--- src/rtl/refill_arbiter.sv ---
// Round-robin arbiter sharing one line-refill memory read port between
// the instruction cache (requester 0) and the data cache (requester 1).
module refill_arbiter #(
  parameter int LineSize       = 128,
  parameter int ByteOffsetBits = 4
) (
  input  logic                clk_i,
  input  logic                rst_i,
  input  logic                req0_read_en_i,
  input  logic [31:0]         req0_addr_i,
  output logic                req0_valid_o,
  output logic [LineSize-1:0] req0_data_o,
  input  logic                req1_read_en_i,
  input  logic [31:0]         req1_addr_i,
  output logic                req1_valid_o,
  output logic [LineSize-1:0] req1_data_o,
  output logic [31:0]         mem_addr_o,
  output logic                mem_read_en_o,
  input  logic                mem_read_valid_i,
  input  logic [LineSize-1:0] mem_read_data_i
);

  // state | meaning
  // IDLE  | waiting for a request; arbitrates and latches the line address
  // BUSY  | memory read in flight; waits for mem_read_valid_i
  // RESP  | one-cycle valid pulse to the granted requester (unless aborted)
  typedef enum logic [1:0] {IDLE, BUSY, RESP} state_t;

  localparam logic [31:0] AlignMask = ~((32'd1 << ByteOffsetBits) - 32'd1);

  state_t              state;
  logic                grant_id;
  logic                last_grant;
  logic                aborted;
  logic [31:0]         addr_q;
  logic [LineSize-1:0] data_q;

  logic        pick;
  logic        granted_en;
  logic [31:0] pick_addr;

  always_comb begin
    pick       = (req0_read_en_i && req1_read_en_i) ? ~last_grant : req1_read_en_i;
    pick_addr  = pick ? req1_addr_i : req0_addr_i;
    granted_en = grant_id ? req1_read_en_i : req0_read_en_i;
  end

  always_ff @(posedge clk_i or posedge rst_i) begin
    if (rst_i) begin
      state         <= IDLE;
      grant_id      <= 1'b0;
      last_grant    <= 1'b1;
      aborted       <= 1'b0;
      addr_q        <= '0;
      data_q        <= '0;
      mem_read_en_o <= 1'b0;
      req0_valid_o  <= 1'b0;
      req1_valid_o  <= 1'b0;
    end else begin
      req0_valid_o <= 1'b0;
      req1_valid_o <= 1'b0;
      case (state)
        IDLE: begin
          if (req0_read_en_i || req1_read_en_i) begin
            grant_id      <= pick;
            last_grant    <= pick;
            addr_q        <= pick_addr & AlignMask;
            aborted       <= 1'b0;
            mem_read_en_o <= 1'b1;
            state         <= BUSY;
          end
        end
        BUSY: begin
          // A drop at any BUSY edge, including the capture edge, cancels the pulse.
          if (!granted_en) aborted <= 1'b1;
          if (mem_read_valid_i) begin
            data_q        <= mem_read_data_i;
            mem_read_en_o <= 1'b0;
            state         <= RESP;
            if (!aborted && granted_en) begin
              if (grant_id) req1_valid_o <= 1'b1;
              else          req0_valid_o <= 1'b1;
            end
          end
        end
        RESP:    state <= IDLE;
        default: state <= IDLE;
      endcase
    end
  end

  assign mem_addr_o  = addr_q;
  assign req0_data_o = data_q;
  assign req1_data_o = data_q;

endmodule
--- config.mk ---
export PLATFORM = asap7
export DESIGN_NAME = refill_arbiter
export DESIGN_NICKNAME = d
export VERILOG_FILES = /design/src/rtl/refill_arbiter.sv
export SDC_FILE = /design/constraint.sdc
export NUM_CORES = 1
export LEC_CHECK = 0
export BUFFER_PORTS_ARGS = -buffer_cell BUFx3_ASAP7_75t_R
export CAP_MARGIN = 20
export CORE_MARGIN = 1.2
export CORE_UTILIZATION = 37
export CORNER = BC
export DETAILED_ROUTE_END_ITERATION = 8
export HOLD_SLACK_MARGIN = 10.0
export PLACE_DENSITY_LB_ADDON = 0.2
export SYNTH_ARGS = -nofsm -noshare
export SYNTH_HDL_FRONTEND = slang
export SYNTH_SLANG_ARGS = --single-unit
--- constraint.sdc ---
# times in ps, capacitances in fF
create_clock -name clk_i -period 955 [get_ports clk_i]
set_input_delay 143.25 -clock clk_i [delete_from_list [all_inputs] [get_ports clk_i]]
set_output_delay 143.25 -clock clk_i [all_outputs]
set_load 1 [all_outputs]
Word-level counts from Yosys, hierarchy flattened
Cells that the tools add are included.
Word-level totals
  word-level logic and storage cells: 45
  input bits: 197
  flip-flop bits (word level): 164
  output and inout bits: 291
Cells by class
  bitwise logic cells: 1
  reduce and logical (&&, ||, !) cells: 11
  eq/ne operators: 4
  muxes and demuxes: 20
Operator list (count)
  2-to-1 mux 32 bit: 1
  2-to-1 mux 1 bit: 14
  != test 2 bit (second input constant): 3
  AND reduction 2 bit: 3
  AND reduction 3 bit: 2
  2-to-1 mux 2 bit: 2
  case mux 1 bit (2 select lines): 2
  case mux 2 bit (2 select lines): 1
  == test 2 x 1 -> 1 bit (second input constant): 1
  logical AND 1 bit: 2
  zero test 2 bit: 1
  nonzero test 2 bit: 1
  zero test 1 bit: 1
  logical OR 1 bit: 1
  inverter 1 bit: 1

Longest topological paths before layout
Gate-level depths: netlist (run 1).
  depth after elaboration: 5
  depth in mapped cells: 6
  gate-level depth less buffers: 4

Worst setup path before layout (run 1)
Ideal clock, no wire load.
  path type: input to register
  from: in mem_read_valid_i
  to: reg data_q[0] (netlist: req0_data_o[0])
  arrival time: 240.6 ps
  path slack: 699.8 ps
  cell stages on the path: 6
  buffers on the path: 2
  data required time: 940.3 ps
  library setup time: 14.7 ps
  cell sequence: INVx1 OR3x2 INVx2 BUFx4f BUFx3 OA21x2
Between the ends
  longest elaborated chain between the ends: 1
Ends and longest elaborated chain
  start: declaration: RTL line 19  | input logic mem_read_valid_i,
  AND reduction 2 bit (no line)
  end signal: assignment: RTL line 77  | data_q <= mem_read_data_i;
  end: declaration: RTL line 36  | logic [LineSize-1:0] data_q;
Every way passes these cells.
A chain may end at the register's enable or synchronous reset.

Worst setup path in the final report (run 1)
  from: in mem_read_valid_i
  to: reg data_q[22] (netlist: req0_data_o[22])
The elaborated chain is that of the path after synthesis.

==> results of run 1 <==
[worst paths after layout]
| kind | endpoint | slack, ps |
|---|---|---|
| setup / recovery | req0_data_o[22] | 554 |
| hold / removal | grant_id | 43 |
| setup reg to reg | req0_data_o[22] | 591 |
| hold reg to reg | grant_id | 43 |
| max in group asynchronous | last_grant | 696 |
| min in group asynchronous | req0_data_o[58] | 86 |
[critical path, delay by kind of cell]
kind                   cells  cell delay, ps
buffers and inverters      4             149
AO/OA/AOI/OAI              1              34
AND/OR/NAND/NOR            1              77
[synthesized netlist by cell type]
cell         number  share of area [%]
OR2x2           128                9.5
OR3x2             1              0.087
AND4x1            2               0.17
BUFx3            22                1.6
TIELOx1           1              0.037
TIEHIx1           1              0.037
AND2x2           29                2.2
BUFx2           146                9.1
NAND2x1           5               0.37
OA211x2           2               0.20
AO21x1           29                2.2
BUFx4f            3               0.30
INVx2             1              0.050
OAI21x1           3               0.30
OA22x2           28                3.5
OR3x1             1              0.074
DFFASRHQNx1     164                 53
OA21x2          130                 11
INVx1           165                6.1
[state kept, by name (all words and copies together) (netlist names)]
name,count
mem_read_en_o,1
aborted,1
grant_id,1
req1_valid_o,1
req0_valid_o,1
mem_addr_o,28
req0_data_o,128
last_grant,1
state,2
[metrics by stage]
stage / instances / instance area, um^2 / util [%] / total power, uW / worst slack (ps)
floorplan: 1027 / 124.7 / - / 1049 / 386.2
global placement: 1464 / 157.5 / 50.53 / 1350 / 485.0
detailed placement: 1465 / 157.9 / 50.63 / 1355 / 488.2
CTS: 1496 / 162.9 / 52.24 / 1587 / 550.2
global route: 1496 / 162.9 / 52.24 / 1632 / 547.3
finish: 1496 / 162.9 / 52.24 / 1572 / 553.7
[cells by family (layout without fill, tap and decap cells)]
group | count (synthesis) | in the layout | synth area share, %
simple gates | 166 | 166 | 12.40
other cells | 2 | 168 | 0.07446
compound gates | 192 | 192 | 17.42
flops | 164 | 164 | 52.92
buf+inv | 337 | 676 | 17.19
[cell type report]
| class | count | area [um^2] | share of cell area [%] |
|---|---|---|---|
| multi-input cells | 358 | 35.04 | 21.51 |
| inverters | 166 | 7.319 | 4.494 |
| repair buffers | 479 | 42.19 | 25.91 |
| well taps | 130 | 3.791 | 2.327 |
| clock buffers | 21 | 4.126 | 2.533 |
| flip-flops and latches | 164 | 62.17 | 38.17 |
| tie cells | 168 | 7.348 | 4.512 |
| clock inverters | 10 | 0.8894 | 0.5461 |
[metal layers]
| layer | vias to the layer above | share of wire (%) | global-route usage, % |
|---|---|---|---|
| M7 | - | 0 | 0 |
| M4 | 279 | 14 | 5.920 |
| M6 | 0 | 0 | 0 |
| M5 | 0 | 10 | 5.690 |
| M2 | 4693 | 36 | 19.78 |
| M3 | 736 | 39 | 15.45 |
| M1 | 3300 | - | - |
[power groups by stage]
| stage | logic (uW) | registers [uW] | clock network [uW] |
|---|---|---|---|
| 4_1_cts | 854 | 499 | 235 |
| 6_report | 843 | 498 | 231 |
| 5_1_grt | 886 | 504 | 242 |
| 3_3_place_gp | 846 | 504 | 0 |
| 3_5_place_dp | 850 | 505 | 0 |
| 2_1_floorplan | 542 | 506 | 0 |
==> metrics.md, run 1 <==
| Metric | Value |
|---|---|
| Synth cell types | 19 |
| Height of the chip | 20.22 um |
| Sw Share | 31.18% |
| Leak Pwr | 0.09255 uW |
| WHS | 42.53 ps |
| Gpl congestion | 0.5680 |
| Setup Skew | 3.937 ps |
| Seq cells post-synth | 164 |
| Grt ovf | 0 |
| Top cell by count, worst path | BUFx3 |
| Core area | 311.8 um^2 |
| Via Count | 9008 |
| DR iter-0 viols | 180 |
| # setup viols final | 0 |
| Worst Setup End Kind | register |
| Cells after Synth | 861 |
| P_sw | 490.3 uW |
| Largest net degree at the start of global routing | 91 |
| Startpoint types | input port |
| WL per Instance | 2.147 um |
| Logic pwr share | 53.6% |
| Initial Utilization | 37.68% |
| Detailed-router iteration count before antenna repair | 4 |
| Sequential share of power | 31.7% |
| First-pass GRT wire length | 4762 um |
| Final Cycle Share | 42.02% |
| Crit path max fanout | 73 |
| Area grow syn2layout | 38.63% |
| Detail Route Antenna Nets | 0 |
| Die X | 20.22 um |
| Pwr dens | 9653 nW/um^2 |
| Buffers on Ports | 475 |
| Clock period minus final worst setup slack | 401.3 ps |
| Root Driver | BUFx4 |
| Max Fclk | 2492 MHz |
| Synth Area per Inst | 0.1365 um^2 |
| Max incr delay on CP | 77 ps |
| Pins Over Slew Limit | 0 |
| Number of global-route vias before repair | 8518 |
| H-tree depth | 4 |
| RSZ-0062 raised after global routing | no |
| FP Rows | 65 |
| Seq/Total Area, Yosys | 52.92% |
| Routed WL | 3212 um |
| Drt drc | 0 |
| Data required, critical path | 1000 ps |
| DPL Wire Length | 2451 um |
| Ratio of cells with drive above 1 in the final layout | 60.76% |
| Commonest non-fill, non-tap cell in the layout | BUFx3 |
| Reg2reg start | state[0] |
| Wl on M2 | 1164 um |
| Hold Path Origin | grant_id |
| NumNets Final | 1551 |
| Peak supply drop | 1.878 mV |
| Final setup TNS | 0 ps |
| Final hold vios | 0 |
| Worst path cell trace | BUFx3, INVx1, OR3x2, INVx3, BUFx3, OA21x2 |
| Hold Path Class | register to register |
| TritonCTS buffer count | 17 |
| M4 WL post-DR | 458 um |
| # IOs | 488 |
| Total die area | 408.8 um^2 |
| Total track usage | 9.334% |
| Least-Margin Pin Slew | 192.8 ps |
| Internal | 1082 uW |
| CTS sink cnt | 164 |
| Post-CTS Setup Inserts | 0 |
| Critical-path top delay cell | OR3x2 |
| Clock Power Share | 14.7% |
| Max-cap violation count | 0 |
| Fillcell total | 1745 |
| Vias per cell | 6.021 |
| Hold_buf cts | 0 |
| # diodes | 0 |
| Rel. slew slack | 39.76% |
| WP data arrival | 446 ps |
| Crit path launch | mem_read_valid_i |
| M3 WL | 1257 um |
| Ys Warns | 1 |
| TritonCTS clock tree | built |
| Hold path cells | 1 |
| Status | complete, no violations |
| Worst skew pair latency | 64 ps |
| Mapped cell area | 117.5 um^2 |
| Setup Crit Path Kind | input port to register |
| Clock slew at reported path FFs | 12 ps |
| Clock Tree Buf Depth | 2 |
| Most frequent cells in the layout | BUFx3, INVx1, DFFASRHQNx1, TIEHIx1, OA21x2 |
| Post-CTS sizing | 0 |
| Reg2reg path depth | 4 |
No activity file was read; power rests on OpenSTA's default activity.
==> run 2: changes to the inputs <==
==> constraint.sdc (replaced) <==
# times in ps, capacitances in fF
create_clock -name clk_i -period 340 [get_ports clk_i]
set_input_delay 51 -clock clk_i [delete_from_list [all_inputs] [get_ports clk_i]]
set_output_delay 51 -clock clk_i [all_outputs]
set_load 1 [all_outputs]
==> run 2 against run 1 <==
Against the previous run:
- cell count increased by 9.4%
- clock skew rose by 1.0 ps
- flip-flop and latch count unchanged
- non-clock buffer count is 140 higher
- global-route usage increased by 0.39 points
- sequential share of layout area down 2.3 points
- sequential power increased to 2.8 times the previous value
- critical endpoint is now req0_data_o[118]
- highest routed layer unchanged
==> metrics.md, run 2 (synthesis gave the netlist of run 1 again) <==
| Metric | Value |
|---|---|
| Grt ovf | 0 (unchanged) |
| Pins Over Slew Limit | 0 (unchanged) |
| WL per Instance | 2.048 um (-4.6%) |
| Max Fclk | 4438 MHz |
| P_sw | 1402 uW (+190%) |
| Hold_buf cts | 119 (+119) |
| Number of global-route vias before repair | 9170 (+7.7%) |
| H-tree depth | 4 (unchanged) |
| Crit path max fanout | 77 (+5.5%) |
| Commonest non-fill, non-tap cell in the layout | BUFx3 |
| Clock period minus final worst setup slack | 225.3 ps |
| Setup Skew | 4.943 ps (+1.005 ps) |
| Total die area | 408.8 um^2 (unchanged) |
| Setup Crit Path Kind | register to register |
| Routed WL | 3353 um (+4.4%) |
| Root Driver | BUFx4 |
| Max-cap violation count | 0 (unchanged) |
| Startpoint types | register |
| Rel. slew slack | 48.46% (+8.7 points) |
| CTS sink cnt | 164 (unchanged) |
| Reg2reg path depth | 4 (unchanged) |
| # setup viols final | 0 (unchanged) |
| Core area | 311.8 um^2 (unchanged) |
| Die X | 20.22 um (unchanged) |
| Status | complete, no violations |
| Fillcell total | 1728 (-0.97%) |
| TritonCTS buffer count | 17 (unchanged) |
| Total track usage | 9.723% (+0.39 points) |
| Final hold vios | 0 (unchanged) |
| # diodes | 0 (unchanged) |
| WHS | 11.30 ps (-31.23 ps) |
| DPL Wire Length | 2500 um (+2.0%) |
| Logic pwr share | 54.0% (+0.4 points) |
| Initial Utilization | 37.68% (unchanged) |
| Clock slew at reported path FFs | 15 ps (+3 ps) |
| NumNets Final | 1691 (+9.0%) |
| Internal | 3069 uW (+180%) |
| Worst skew pair latency | 64 ps (about the same) |
| Final setup TNS | 0 ps (unchanged) |
| Hold Path Class | input port to async pin |
| Sw Share | 31.35% (+0.17 points) |
| FP Rows | 65 (unchanged) |
| Peak supply drop | 5.043 mV (+170%) |
| Vias per cell | 5.944 (-1.3%) |
| Largest net degree at the start of global routing | 78 (-14%) |
| Largest register FFs | 128 (unchanged) |
| Detail Route Antenna Nets | 0 (unchanged) |
| Final Cycle Share | 66.27% |
| # IOs | 488 (unchanged) |
| DR iter-0 viols | 180 (unchanged) |
| RSZ-0062 raised after global routing | no |
| Pwr dens | 25820 nW/um^2 (+170%) |
| First-pass GRT wire length | 5035 um (+5.7%) |
| Sequential share of power | 31.2% (-0.5 points) |
| Most frequent cells in the layout | BUFx3, INVx1, DFFASRHQNx1, TIEHIx1, BUFx2 |
| Leak Pwr | 0.09880 uW (+6.8%) |
| Ratio of cells with drive above 1 in the final layout | 64.43% (+3.7 points) |
| Post-CTS Setup Inserts | 0 (unchanged) |
| Gpl congestion | 0.5637 (-0.76%) |
| Post-CTS sizing | 0 (unchanged) |
| Via Count | 9730 (+8.0%) |
| WP data arrival | 283 ps (-163 ps) |
| Worst Setup End Kind | register |
| Data required, critical path | 397 ps (-602 ps) |
| Buffers on Ports | 475 (unchanged) |
| TritonCTS clock tree | built |
| Least-Margin Pin Slew | 164.9 ps (-27.85 ps) |
| Height of the chip | 20.22 um (unchanged) |
| Detailed-router iteration count before antenna repair | 4 (unchanged) |
| Area grow syn2layout | 47.41% |
| Clock Tree Buf Depth | 2 (unchanged) |
| Clock Power Share | 14.7% (about the same) |
| Drt drc | 0 (unchanged) |
run 2: changes by cell type in the layout (fill, tap and decap cells not counted):
cell	delta
BUFx12	-1
BUFx16f	-1
BUFx2	+135
BUFx3	+5
BUFx6f	+2
BUFx8	+2
INVx3	-3
INVx4	+3
INVx5	-1
run 2: final timing paths:
check,end,from,slack (ps)
max,req0_data_o[118],state[0],115
min,req0_data_o[18],rst_i,11
max reg2reg,req0_data_o[118],state[0],115
min reg2reg,grant_id,grant_id,41
max in group asynchronous,req0_data_o[24],rst_i,223
min in group clk_i,mem_addr_o[19],req0_addr_i[19],14
run 2: per-layer routing:
metal  routed length [um]  GRT usage, %  up-vias
M1                      -             -     3581
M7                      0             0        -
M3                   1447         17.49      810
M6                      0             0        0
M5                    225         4.087        0
M2                   1205         21.29     5086
M4                    475         5.378      253
run 2: through the flow:
stage                     setup slack (ps)  cells  total power [uW]  cell area, um^2  util [%]
final                                114.7   1637              4471            173.2     55.54
after global routing                 111.2   1637              4638            173.2     55.54
after CTS                            130.4   1622              4502            172.1     55.19
after detailed placement             122.2   1471              3805            158.3     50.76
after global placement               121.6   1471              3795            158.3     50.76
after floorplan                      73.33   1027              2937            124.8         -
run 2: power by group through the flow:
stage / Clock [uW] / Sequential, uW / Combinational [uW]
after floorplan: 0 / 1410 / 1520
after global placement: 0 / 1410 / 2380
after detailed placement: 0 / 1420 / 2390
after CTS: 671 / 1400 / 2430
after global routing: 692 / 1410 / 2530
final: 659 / 1400 / 2420
run 2: layout make-up:
cell class,count,area (um^2),area share (%)
clock inverter,9,0.8311,0.4799
tie,168,7.348,4.243
tap,130,3.791,2.189
inverter,166,7.319,4.226
timing repair buffer,619,52.37,30.24
sequential,164,62.17,35.90
clock buffer,23,4.316,2.492
multi-input combinational,358,35.04,20.23
run 2: critical path, cell delays in order, from the launching register on:
cell and delay [ps]:
DFFASRHQNx1 54, OR3x2 35, BUFx3 45, OR2x2 38
OA21x2 13
==> run 3: changes to the inputs <==
==> constraint.sdc (replaced) <==
# times in ps, capacitances in fF
create_clock -name clk_i -period 220 [get_ports clk_i]
set_input_delay 33 -clock clk_i [delete_from_list [all_inputs] [get_ports clk_i]]
set_output_delay 33 -clock clk_i [all_outputs]
set_load 1 [all_outputs]
==> run 3 against run 2 <==
Against the previous run:
- the flow now finishes with violations (slew limit, setup timing)
- clock skew shrank 0.33 ps
- maximum frequency is 27% lower
- critical path depth unchanged
- largest power group unchanged
==> metrics.md, run 3 (synthesis gave the netlist of run 1 again) <==
| Metric | Value |
|---|---|
| Status | finished with violations |
| Failing checks | slew limit, setup timing |
| Leak Pwr | 0.1107 uW (+12%) |
| DR iter-0 viols | 216 (+20%) |
| H-tree depth | 4 (unchanged) |
| Setup Skew | 4.612 ps (-0.3309 ps) |
| Grt ovf | 0 (unchanged) |
| Clock Tree Buf Depth | 2 (unchanged) |
| Vias per cell | 5.697 (-4.2%) |
| First-pass GRT wire length | 5312 um (+5.5%) |
| Commonest non-fill, non-tap cell in the layout | BUFx3 |
| Crit-path leading delay family | simple AND/OR/NAND/NOR gates |
| Pwr dens | 37360 nW/um^2 (+45%) |
| Most frequent cells in the layout | BUFx3, BUFx2, INVx1, DFFASRHQNx1, TIEHIx1 |
| Least-Margin Pin Slew | 365.0 ps (+200.1 ps) |
| Rel. slew slack | -14.07% (-63 points) |
| Max-cap violation count | 0 (unchanged) |
| Height of the chip | 20.22 um (unchanged) |
| Setup Crit Path Kind | register to register |
| TritonCTS buffer count | 17 (unchanged) |
| WHS | 9.582 ps (-1.715 ps) |
| Fillcell total | 1627 (-5.8%) |
| Total die area | 408.8 um^2 (unchanged) |
| Placed cell areas | 159.2 um^2 (+0.61%) |
| NumNets Final | 1942 (+15%) |
| Buffers on Ports | 475 (unchanged) |
| WP data arrival | 364 ps (+82 ps) |
| Final hold vios | 0 (unchanged) |
| Largest net degree at the start of global routing | 130 (+67%) |
| # IOs | 488 (unchanged) |
| DPL Wire Length | 2483 um (-0.69%) |
| M4 WL post-DR | 468 um (-1.5%) |
| Detail Route Antenna Nets | 0 (unchanged) |
| Wl on M2 | 1221 um (+1.3%) |
| Number of global-route vias before repair | 10260 (+12%) |
| CP Buf/Inv Count | 1 (unchanged) |
| Reg2reg path depth | 4 (unchanged) |
| Startpoint types | register |
| Total track usage | 10.11% (+0.38 points) |
| Area occupied by registers | 62.17 um^2 (unchanged) |
| Ratio of cells with drive above 1 in the final layout | 69.49% (+5.1 points) |
| # diodes | 0 (unchanged) |
| Multi-input gate area | 35.04 um^2 (unchanged) |
| Largest register FFs | 128 (unchanged) |
| Worst R2R End | req0_data_o[46] |
| Detailed-router iteration count before antenna repair | 4 (unchanged) |
| Data required, critical path | 277 ps (-121 ps) |
| Max incr delay on CP | 55 ps (about the same) |
| Via Count | 10750 (+10%) |
| Gpl congestion | 0.5650 (+0.23%) |
| Initial Utilization | 37.68% (unchanged) |
| Clock period minus final worst setup slack | 307.8 ps (+82.47 ps) |
| Crit path max fanout | 129 (+68%) |
| Worst Setup End Kind | register |
| Worst Setup Slack, final | -87.78 ps (-202.5 ps) |
| Routed WL | 3553 um (+6.0%) |
| Drt drc | 0 (unchanged) |
| M3 WL | 1626 um (+12%) |
| Reg2reg start | state[0] |
| CTS sink cnt | 164 (unchanged) |
| Critical-path top delay cell | OR2x2 |
| Clock slew at reported path FFs | 14 ps (about the same) |
| Final Cycle Share | 139.9% (+74 points) |
| Worst path cell trace | OR3x2, BUFx24, OR2x2, OA21x2 |
| Core area | 311.8 um^2 (unchanged) |
| Hold Path Class | input port to async pin |
| Final instance area | 191.8 um^2 (+11%) |
| Root Driver | BUFx4 |
| WL per Instance | 1.883 um (-8.1%) |
| Area grow syn2layout | 63.25% |
| Pins Over Slew Limit | 50 (+50) |
| Max Fclk | 3249 MHz (-27%) |
| Peak supply drop | 8.500 mV (+69%) |
| R2r setup slk | -88 ps (-202 ps) |
| TritonCTS clock tree | built |
| Worst skew pair latency | 63 ps (about the same) |
| Die X | 20.22 um (unchanged) |
| FP Rows | 65 (unchanged) |
| # setup viols final | 110 (+110) |
[run 3: tightest hold or removal path, stage by stage]
cell   delay [ps]
BUFx2          11
BUFx3          11
BUFx2          13
INVx3          25
[run 3: worst max-delay path by stage]
stage             start               to  cells after the start
2_1_floorplan     rst_i       last_grant                      1
3_3_place_gp   state[0]  req0_data_o[78]                      4
3_5_place_dp   state[0]  req0_data_o[71]                      4
4_1_cts        state[0]     req0_valid_o                      5
5_1_grt        state[0]  req0_data_o[47]                      4
6_report       state[0]  req0_data_o[46]                      4
[run 3: per-stage QoR]
stage / setup slack (ps) / instances / TNS [ps] / total power, uW / util (%)
after global routing: -77.86 / 1887 / -5936 / 7423 / 61.52
after global placement: 37.32 / 1476 / 0 / 5869 / 51.07
after detailed placement: 35.02 / 1476 / 0 / 5885 / 51.07
final: -87.78 / 1887 / -6562 / 7166 / 61.52
after floorplan: 41.47 / 1027 / 0 / 4535 / -
after CTS: 19.98 / 1811 / 0 / 7053 / 59.74
[run 3: layer usage]
metal | share of wire, % | vias up | GRT usage, %
M1 | - | 4082 | -
M2 | 34 | 5570 | 21.12
M3 | 46 | 828 | 19.20
M4 | 13 | 270 | 5.445
M5 | 6.7 | 0 | 4.137
M6 | 0 | 0 | 0
M7 | 0 | - | 0
[run 3: power breakdown]
group	switching, uW	internal, uW	total [uW]
logic	1610	2400	4020
clock network	436	550	986
registers	172	1990	2160
total	2220	4950	7170
[run 3: what timing repair did]
item,in CTS,in global routing
setup endpoints to repair,0,72
setup buffers,0,0
hold buffers,304,76
gates resized for setup,0,0
endpoints found under the hold margin,189,28
[run 3: cell type report]
cell class	instances	share of cell area (%)
multi-input combinational	358	18.27
inverter	166	3.816
timing repair buffer	870	37.16
clock inverter	7	0.2965
sequential	164	32.41
tap	130	1.976
clock buffer	24	2.242
tie	168	3.831
